File: src/rtl/branch_resolve_unit_pkg.sv
// Shared branch-unit definitions: funct3 branch encodings and BHT counter type/constants.
package branch_resolve_unit_pkg;

    localparam logic [2:0] BEQ  = 3'b000;
    localparam logic [2:0] BNE  = 3'b001;
    localparam logic [2:0] BLT  = 3'b100;
    localparam logic [2:0] BGE  = 3'b101;
    localparam logic [2:0] BLTU = 3'b110;
    localparam logic [2:0] BGEU = 3'b111;

    typedef logic [1:0] bht_ctr_t;

    localparam bht_ctr_t BHT_CTR_RESET = 2'b01;
    localparam bht_ctr_t BHT_CTR_MAX   = 2'b11;

endpackage

File: src/rtl/branch_resolve_unit_bht_2bit.sv
// Branch history table of 2-bit saturating counters.
// It has a registered read port and a saturating update port; a read returns the pre-update value.
module bht_2bit
    import branch_resolve_unit_pkg::*;
#(
    parameter int BHT_ENTRIES = 64,
    parameter int BHT_IDX_W   = $clog2(BHT_ENTRIES)
) (
    input  logic                 clk,
    input  logic                 rst,
    input  logic                 rd_en,
    input  logic [BHT_IDX_W-1:0] rd_idx,
    output bht_ctr_t             rd_ctr,
    input  logic                 wr_en,
    input  logic [BHT_IDX_W-1:0] wr_idx,
    input  logic                 wr_taken
);

    bht_ctr_t ctr_q [BHT_ENTRIES];
    bht_ctr_t ctr_d [BHT_ENTRIES];
    bht_ctr_t rd_ctr_q, rd_ctr_d;
    bht_ctr_t cur;

    always_comb begin
        ctr_d    = ctr_q;
        cur      = ctr_q[wr_idx];
        rd_ctr_d = rd_en ? ctr_q[rd_idx] : '0;
        if (wr_en) begin
            if (wr_taken)
                ctr_d[wr_idx] = (cur == BHT_CTR_MAX) ? cur : bht_ctr_t'(cur + 2'd1);
            else
                ctr_d[wr_idx] = (cur == 2'b00) ? cur : bht_ctr_t'(cur - 2'd1);
        end
    end

    // Reset wins over any pending write, so a write presented in the reset cycle is dropped.
    always_ff @(posedge clk) begin
        if (rst) begin
            for (int i = 0; i < BHT_ENTRIES; i++) ctr_q[i] <= BHT_CTR_RESET;
            rd_ctr_q <= '0;
        end else begin
            ctr_q    <= ctr_d;
            rd_ctr_q <= rd_ctr_d;
        end
    end

    assign rd_ctr = rd_ctr_q;

endmodule

File: src/rtl/branch_resolve_unit.sv
// Registered branch predictor and resolver: BHT lookup for fetch, compare/mispredict/train in execute.
// Optional BRU_PERF_CNT_EN adds 32-bit branch and mispredict performance counters.
module branch_resolve_unit
    import branch_resolve_unit_pkg::*;
#(
    parameter int XLEN        = 32,
    parameter int BHT_ENTRIES = 64,
    parameter int BHT_IDX_W   = $clog2(BHT_ENTRIES)
) (
    input  logic            clk,
    input  logic            rst,
    input  logic            pred_req,
    input  logic [XLEN-1:0] pred_pc,
    output logic            pred_valid,
    output logic            pred_taken,
    input  logic            res_valid,
    input  logic            res_is_branch,
    input  logic            res_is_jump,
    input  logic [XLEN-1:0] res_pc,
    input  logic [2:0]      res_funct3,
    input  logic [XLEN-1:0] res_rs1,
    input  logic [XLEN-1:0] res_rs2,
    input  logic            res_pred_taken,
    output logic            res_taken,
    output logic            res_mispredict,
    output logic            res_illegal
`ifdef BRU_PERF_CNT_EN
    ,
    output logic [31:0]     perf_branches,
    output logic [31:0]     perf_mispredicts
`endif
);

    logic     pred_valid_q, pred_valid_d;
    logic     res_taken_q, res_taken_d;
    logic     res_mispredict_q, res_mispredict_d;
    logic     res_illegal_q, res_illegal_d;
    logic     bht_wr_en;
    bht_ctr_t rd_ctr;
    logic     eq, lt_s, lt_u;

    logic unused_pc_bits;
    assign unused_pc_bits = ^{pred_pc[XLEN-1:BHT_IDX_W+2], pred_pc[1:0],
                              res_pc[XLEN-1:BHT_IDX_W+2], res_pc[1:0], rd_ctr[0]};

    assign eq   = (res_rs1 == res_rs2);
    assign lt_s = ($signed(res_rs1) < $signed(res_rs2));
    assign lt_u = (res_rs1 < res_rs2);

    always_comb begin
        pred_valid_d     = pred_req;
        res_taken_d      = 1'b0;
        res_mispredict_d = 1'b0;
        res_illegal_d    = 1'b0;
        bht_wr_en        = 1'b0;
        if (res_valid) begin
            // Jumps win when both decode flags are set and never train the BHT.
            if (res_is_jump) begin
                res_taken_d      = 1'b1;
                res_mispredict_d = !res_pred_taken;
            end else if (res_is_branch) begin
                unique case (res_funct3)
                    BEQ:     res_taken_d = eq;
                    BNE:     res_taken_d = !eq;
                    BLT:     res_taken_d = lt_s;
                    BGE:     res_taken_d = !lt_s;
                    BLTU:    res_taken_d = lt_u;
                    BGEU:    res_taken_d = !lt_u;
                    default: res_illegal_d = 1'b1;
                endcase
                res_mispredict_d = (res_taken_d != res_pred_taken);
                bht_wr_en        = !res_illegal_d;
            end
        end
    end

    always_ff @(posedge clk) begin
        if (rst) begin
            pred_valid_q     <= 1'b0;
            res_taken_q      <= 1'b0;
            res_mispredict_q <= 1'b0;
            res_illegal_q    <= 1'b0;
        end else begin
            pred_valid_q     <= pred_valid_d;
            res_taken_q      <= res_taken_d;
            res_mispredict_q <= res_mispredict_d;
            res_illegal_q    <= res_illegal_d;
        end
    end

    bht_2bit #(
        .BHT_ENTRIES(BHT_ENTRIES),
        .BHT_IDX_W  (BHT_IDX_W)
    ) u_bht (
        .clk     (clk),
        .rst     (rst),
        .rd_en   (pred_req),
        .rd_idx  (pred_pc[BHT_IDX_W+1:2]),
        .rd_ctr  (rd_ctr),
        .wr_en   (bht_wr_en),
        .wr_idx  (res_pc[BHT_IDX_W+1:2]),
        .wr_taken(res_taken_d)
    );

    assign pred_valid     = pred_valid_q;
    assign pred_taken     = rd_ctr[1];
    assign res_taken      = res_taken_q;
    assign res_mispredict = res_mispredict_q;
    assign res_illegal    = res_illegal_q;

`ifdef BRU_PERF_CNT_EN
    logic [31:0] perf_branches_q, perf_branches_d;
    logic [31:0] perf_mispredicts_q, perf_mispredicts_d;

    always_comb begin
        perf_branches_d    = perf_branches_q;
        perf_mispredicts_d = perf_mispredicts_q;
        if (res_valid && (res_is_branch || res_is_jump)) perf_branches_d = perf_branches_q + 32'd1;
        if (res_mispredict_d) perf_mispredicts_d = perf_mispredicts_q + 32'd1;
    end

    always_ff @(posedge clk) begin
        if (rst) begin
            perf_branches_q    <= '0;
            perf_mispredicts_q <= '0;
        end else begin
            perf_branches_q    <= perf_branches_d;
            perf_mispredicts_q <= perf_mispredicts_d;
        end
    end

    assign perf_branches    = perf_branches_q;
    assign perf_mispredicts = perf_mispredicts_q;
`endif

endmodule

File: config.mk
export PLATFORM = asap7
export DESIGN_NAME = branch_resolve_unit
export DESIGN_NICKNAME = d
export VERILOG_FILES = /design/src/rtl/branch_resolve_unit_pkg.sv /design/src/rtl/branch_resolve_unit_bht_2bit.sv /design/src/rtl/branch_resolve_unit.sv
export SDC_FILE = /design/constraint.sdc
export NUM_CORES = 1
export LEC_CHECK = 0
export BUFFER_PORTS_ARGS = -buffer_cell BUFx2_ASAP7_75t_R
export CAP_MARGIN = 20
export CORE_ASPECT_RATIO = 1.2
export CORE_MARGIN = 3
export CORE_UTILIZATION = 40
export CORNER = WC
export CTS_CLUSTER_SIZE = 8
export DETAILED_ROUTE_END_ITERATION = 8
export GPL_TIMING_DRIVEN = 0
export PLACE_DENSITY = 0.64
export SYNTH_ARGS = -nofsm -noshare
export SYNTH_HDL_FRONTEND = slang
export SYNTH_SLANG_ARGS = --single-unit
File: constraint.sdc
# times in ps, capacitances in fF
create_clock -name clk -period 985 [get_ports clk]
set_input_delay 295.5 -clock clk [delete_from_list [all_inputs] [get_ports clk]]
set_output_delay 295.5 -clock clk [all_outputs]
set_load 1 [all_outputs]
## Word-level counts from Yosys, hierarchy flattened

Cells that the tools add are included.

| storage, ports and cells | value |
|---|---|
| bits in registers | 134 |
| output and inout bits | 5 |
| logic and storage cells | 130 |
| input port bits | 138 |

| cells by class | value |
|---|---|
| order comparisons | 5 |
| reductions and logical operators | 12 |
| bitwise logic cells | 5 |
| multiplexer cells | 29 |
| add/subtract/negate cells | 2 |
| equal/unequal tests | 8 |

Operators by type and width:

| operator | count |
|---|---|
| $bwmux W128 | 2 |
| $mux W128 | 1 |
| $lt A32 B32 Y1 | 2 |
| $eq A32 B32 Y1 | 1 |
| $bmux W2 S6 | 2 |
| $mux W1 | 15 |
| $ge A7 B7 Y1 const B | 2 |
| $mux W2 | 7 |
| $not A6 Y7 | 2 |
| $demux W2 S6 | 1 |
| $eq A3 B3 Y1 const B | 4 |
| $lt A7 B1 Y1 const B | 1 |
| $pmux W1 S6 | 1 |
| $reduce_or A6 Y1 | 1 |
| $logic_not A1 Y1 | 5 |
| $reduce_or A2 Y1 | 2 |
| $reduce_or A4 Y1 | 1 |
| $eq A3 B1 Y1 const B | 1 |
| $logic_not A3 Y1 | 1 |
| $not A1 Y1 | 3 |
| $add A2 B1 Y2 const B | 1 |
| $eq A2 B2 Y1 const B | 1 |
| $logic_not A2 Y1 | 1 |
| $sub A2 B1 Y2 const B | 1 |
| other kinds (2) | 2 |

## Depth between registers and ports, before layout

| logic depth | value |
|---|---|
| word-level depth | 10 |
| gate-level depth with buffers | 14 |
| gate-level depth less buffers | 10 |

## By module

A second synthesis with hierarchy kept.

| second synthesis, totals | value |
|---|---|
| cell total of the unflattened synthesis | 1358 |
| area total of the unflattened synthesis | 152.492 µm² |

By module, submodules not included:

| module | cells each | times used | area each (µm²) |
|---|---|---|---|
| bht_2bit | 1128 | 1 | 127.371 |
| branch_resolve_unit | 230 | 1 | 25.121 |

## Worst setup path after synthesis

Ideal clock, no wire load.

| timing | value |
|---|---|
| kind | input-to-reg |
| from | in res_rs2[30] |
| to | reg u_bht.ctr_q[80] (netlist bit) |
| setup slack | 112.4 ps |
| cell stages on the path | 13 |
| arrival time | 842.6 ps |
| library setup time | 30.0 ps |
| data required time | 955.0 ps |
| path through | BUFx3 XNOR2x2 AND4x1 AND3x1 AND4x1 AO22x1 OA31x2 XOR2x2 OA33x2 OA211x2 BUFx12f BUFx12f AOI21x1 |

| on the way | value |
|---|---|
| cells in the longest elaborated chain, start to end | 10 |
| elaborated cells on any way between the ends | 14 |
| classes of those cells | 2 x order compare; 1 x eq/ne; 8 x mux; 3 x reduce/logical |

RTL lines:

| element | line | text |
|---|---|---|
| from (decl) | branch_resolve_unit.sv:22 | `input logic [XLEN-1:0] res_rs2,` |
| $lt A32 B32 Y1, or another cell as far along | branch_resolve_unit.sv:48 | `assign lt_u = (res_rs1 < res_rs2);` |
| $logic_not A1 Y1, on equally long branches | branch_resolve_unit.sv:68, branch_resolve_unit.sv:64, branch_resolve_unit.sv:66 |  |
| $pmux W1 S6 (*) | branch_resolve_unit.sv:62 | `unique case (res_funct3)` |
| $mux W1 (*) | branch_resolve_unit.sv:61 | `end else if (res_is_branch) begin` |
| $mux W1 (*) | branch_resolve_unit.sv:58 | `if (res_is_jump) begin` |
| $mux W1 (*) | branch_resolve_unit.sv:56 | `if (res_valid) begin` |
| $mux W1 (*) | branch_resolve_unit.sv:61 |  |
| $mux W1 (*) | branch_resolve_unit.sv:58 |  |
| $mux W1 (*) | branch_resolve_unit.sv:56 |  |
| $mux W128 (*) | branch_resolve_unit_bht_2bit.sv:29 | `if (wr_taken)` |
| to (signal assigned) | branch_resolve_unit_bht_2bit.sv:42 | `ctr_q <= ctr_d;` |
| to (decl) | branch_resolve_unit_bht_2bit.sv:19 | `bht_ctr_t ctr_q [BHT_ENTRIES];` |

Mark *: on every way between the ends. The rest lies on a longest branch, timed or not. The select of a mux whose other input is x is not followed.
A chain may end at the register's enable or synchronous reset.

## Worst setup path after layout

| timing | value |
|---|---|
| from | in res_pc[2] |
| to | reg u_bht.ctr_q[8] (netlist bit) |

| on the way | value |
|---|---|
| cells in the longest elaborated chain, start to end | 8 |
| elaborated cells on any way between the ends | 18 |
| classes of those cells | 2 x add/sub; 2 x order compare; 1 x eq/ne; 10 x mux; 1 x bitwise; 2 x reduce/logical |

RTL lines:

| element | line | text |
|---|---|---|
| from (decl) | branch_resolve_unit.sv:19 | `input logic [XLEN-1:0] res_pc,` |
| $not A6 Y7 (*) | branch_resolve_unit_bht_2bit.sv:26, branch_resolve_unit_bht_2bit.sv:30, branch_resolve_unit_bht_2bit.sv:32 |  |
| $bmux W2 S6 | branch_resolve_unit_bht_2bit.sv:26 | `cur = ctr_q[wr_idx];` |
| $mux W2 (implied by the code) (2 in series) | branch_resolve_unit_bht_2bit.sv:26 |  |
| $sub A2 B1 Y2, or another cell as far along | branch_resolve_unit_bht_2bit.sv:32 | `ctr_d[wr_idx] = (cur == 2'b00) ? cur : bht_ctr_t'(cur - 2'd1);` |
| $mux W2, on equally long branches | branch_resolve_unit_bht_2bit.sv:32, branch_resolve_unit_bht_2bit.sv:30 |  |
| $bwmux W128, on equally long branches | branch_resolve_unit_bht_2bit.sv:32, branch_resolve_unit_bht_2bit.sv:30 |  |
| $mux W128 (*) | branch_resolve_unit_bht_2bit.sv:29 |  |

Marked as above.

==> flow_summary_export.csv <==
group,metric,value,unit
outcome,status,"completed",
clock_network,max-clock-path-buffers,2,
routing,num_vias,11500,
logic_synthesis,synth_comb_area_leader,"compound AO/OA/AOI/OAI gates",
sta,fmax,1.13,GHz
logic_synthesis,synth_common_cells,"157 x INVx1, 152 x AND3x1, 133 x DFFHQNx1",
run,maxCapViolCount,0,
logic_synthesis,seq_area_frac_synth,27.2,%
clock_network,clk-insertion-delay-late,132,ps
routing,wl_m2,1440,um
cells_and_area,area_growth_syn_to_layout,11.9,%
sta,slew_headroom,48.2,%
routing,wl_per_cell,2.88,um
sta,setup_viol,0,
placement,gp_congestion,0.639,
placement,io_buffers,84,
sta,setup-tns-final,0,ps
die,die_w,23.2,um
pwr,power_density,2200,nW/um^2
clock_network,path_clk_slew,24,ps
critical_path,critPathKind,"in2reg",
critical_path,startpoint_type,"primary input",
die,die_area,619,sq um
die,row_count,75,
logic_synthesis,synthesis.area,142,sq um
die,pin_count,143,
logic_synthesis,synth.top_cell.area_share,27.2,%
cells_and_area,fin_nets,1433,
sta,tightest_slew,166,ps
cells_and_area,final_cells,1457,
routing,m3WireLength,2010,um
critical_path,end_kind,"register",
global_routing,grt_use_total,7.92,%
logic_synthesis,synth_top_cell_by_area,"DFFHQNx1",
logic_synthesis,synth.area.top_cells,"DFFHQNx1 27%, AND3x1 9.3%, NAND2x1 6.9%",
sta,layout_min_cycle_time,888,ps
routing,viasPerCell,7.88,
logic_synthesis,synth-compound-area-share,28.7,%
sta,fin_hold_ws,102,ps
pwr,p_leak,1970,nW
die,die_h,26.7,um
sta,fin_skew,10.9,ps
logic_synthesis,syn_avg_cell_area,0.119,sq um
logic_synthesis,ys_warn_count,1,
global_routing,grt_pass1_vias,10200,
critical_path,critPathMaxFanout,10,
clock_network,cts_buffers,17,
placement,dp.cells,1426,
pwr,ir_drop,886,uV
sta,hold_viol,0,
routing,wl,4200,um
critical_path,crit_required,1083,ps
die,core-area,348,sq um
cells_and_area,diodes,0,
routing,drt_iter0_drc,242,
clock_network,cts_tree,"built",
logic_synthesis,synthAdderAreaFrac,1.11,%
logic_synthesis,synthMostInstantiatedCell,"INVx1",
clock_network,clockRootBuffer,"BUFx4",
clock_network,htreeDepth,4,
clock_network,cts_resized,0,
logic_synthesis,ys_types,46,
routing,antenna_left,0,
clock_network,clkSinkCount,133,
routing,drc_errors,0,
die,start_util,41.0,%
global_routing,grt-ovfl-total,0,
worst_hold_path,hp-class,"reg2reg",
clock_network,cts_setup_buffers,0,
logic_synthesis,syn_nets,1330,
logic_synthesis,ys_ff_latch,133,
placement,post-dp-hpwl,3210,um
routing,routed-wl-m4,650,um
sta,slew_viol_final,0,
logic_synthesis,syn_inst,1192,
logic_synthesis,synthFlopType,"DFFHQNx1",
critical_path,crit_arrival,986,ps
sta,fin_crit_sh,90.1,%
logic_synthesis,async_flop_share,0,%
logic_synthesis,synthXorXnorAreaFrac,3.62,%
global_routing,grt_pass1_wl,5980,um
routing,firstDrtPassIters,4,
sta,rsz0062_at_grt,"no",
cells_and_area,final_layout_size_suffix_gt1_share,36.8,%
logic_synthesis,yosys.area_share.simple,28.3,%
global_routing,grt_max_degree,17,
clock_network,ctsHoldBuffers,0,
-- layer usage --
layer	track usage (%)	up-vias	share of wire, %
M4	4.54	95	15
M3	16.1	787	48
M1	-	4359	-
M2	16.1	6240	34
M7	0	-	0
M6	0	0	0.048
M5	1.73	4	2.1
-- critical path: stages --
cell	delay (ps)
BUFx2	25
BUFx6f	36
BUFx4f	48
NOR2x1	33
NAND2x1	84
OA22x2	68
AO31x2	39
AND4x1	63
NAND2x1	26
AO21x1	38
OA33x2	57
OA211x2	62
BUFx12f	40
BUFx12f	37
AOI21x1	19
-- flip-flops by register name, indices dropped and copies added (netlist names) --
register,flops
res_illegal,1
res_taken,1
res_mispredict,1
u_bht.rd_ctr,1
u_bht.ctr_q,128
pred_valid,1
-- cells by family (layout without fill, tap and decap cells) --
| family | Yosys count | in the layout |
|---|---|---|
| DFF | 133 | 133 |
| and+or+nand+nor | 449 | 449 |
| adders and majority gates | 12 | 12 |
| xor gates and xnor gates | 32 | 32 |
| buffers and inverters | 252 | 367 |
| AOI/OAI and AO/OA | 314 | 314 |
-- path summary, 6_finish.rpt --
check | end | start | slack [ps] | depth (start not counted)
worst max-delay path | u_bht.ctr_q[8]$_SDFFE_PP1P_ | res_pc[2] | 97 | 15
worst min-delay path | u_bht.ctr_q[118]$_SDFFE_PP1P_ | u_bht.ctr_q[118]$_SDFFE_PP1P_ | 102 | 3
worst max register to register | u_bht.ctr_q[8]$_SDFFE_PP1P_ | u_bht.ctr_q[33]$_SDFFE_PP0P_ | 361 | 11
worst min register to register | u_bht.ctr_q[118]$_SDFFE_PP1P_ | u_bht.ctr_q[118]$_SDFFE_PP1P_ | 102 | 3
-- per-stage QoR --
step                      total power, W  instance area (sq um)  utilization [%]  worst slack [ps]
final                           0.000350                    159             45.8              97.1
after global routing            0.000357                    159             45.8              90.4
after CTS                       0.000350                    159             45.8               109
after detailed placement        0.000196                    153             44.0             -18.2
after global placement          0.000196                    153             44.0             -18.8
after floorplan                 0.000181                    142                -               112
-- where the power goes --
group | internal (W) | switching, W
Combinational | 0.0000291 | 0.0000353
Clock | 0.000103 | 0.0000542
Sequential | 0.000126 | 0.000000147
-- placed cells by master, fill, tap and decap left out, types with 3 or more instances in the layout --
cell type and n:
NOR2x1 68, OA33x2 14, BUFx2 153, INVx5 3
AO22x2 51, BUFx4f 4, AO221x1 4, NAND2x1 112
AO21x1 30, NOR3x1 4, AO22x1 12, BUFx24 4
AND4x1 22, AND3x1 152, BUFx10 19, AND2x2 35
AO31x2 10, BUFx3 10, BUFx6f 5, AOI21x1 64
OR2x2 9, OR4x1 3, BUFx12f 7, AO211x2 3
INVx3 3, OA22x2 26, MAJx2 12, OR3x1 38
OAI21x1 7, AOI22x1 3, INVx1 157, OA211x2 57
XNOR2x2 29, OA21x2 14, OAI22x1 10, DFFHQNx1 133
-- area by class of cell --
| class | instances | area [sq um] |
|---|---|---|
| plain buffers | 93 | 8.70 |
| clock buffers | 26 | 5.96 |
| clock inverters | 5 | 0.452 |
| fillers | 1762 | 188 |
| inverters | 159 | 7.00 |
| multi-input cells | 807 | 87.9 |
| flip-flops and latches | 133 | 38.8 |
| well taps | 150 | 4.37 |
| repair buffers | 84 | 6.12 |
(Power assumes the default switching activity.)
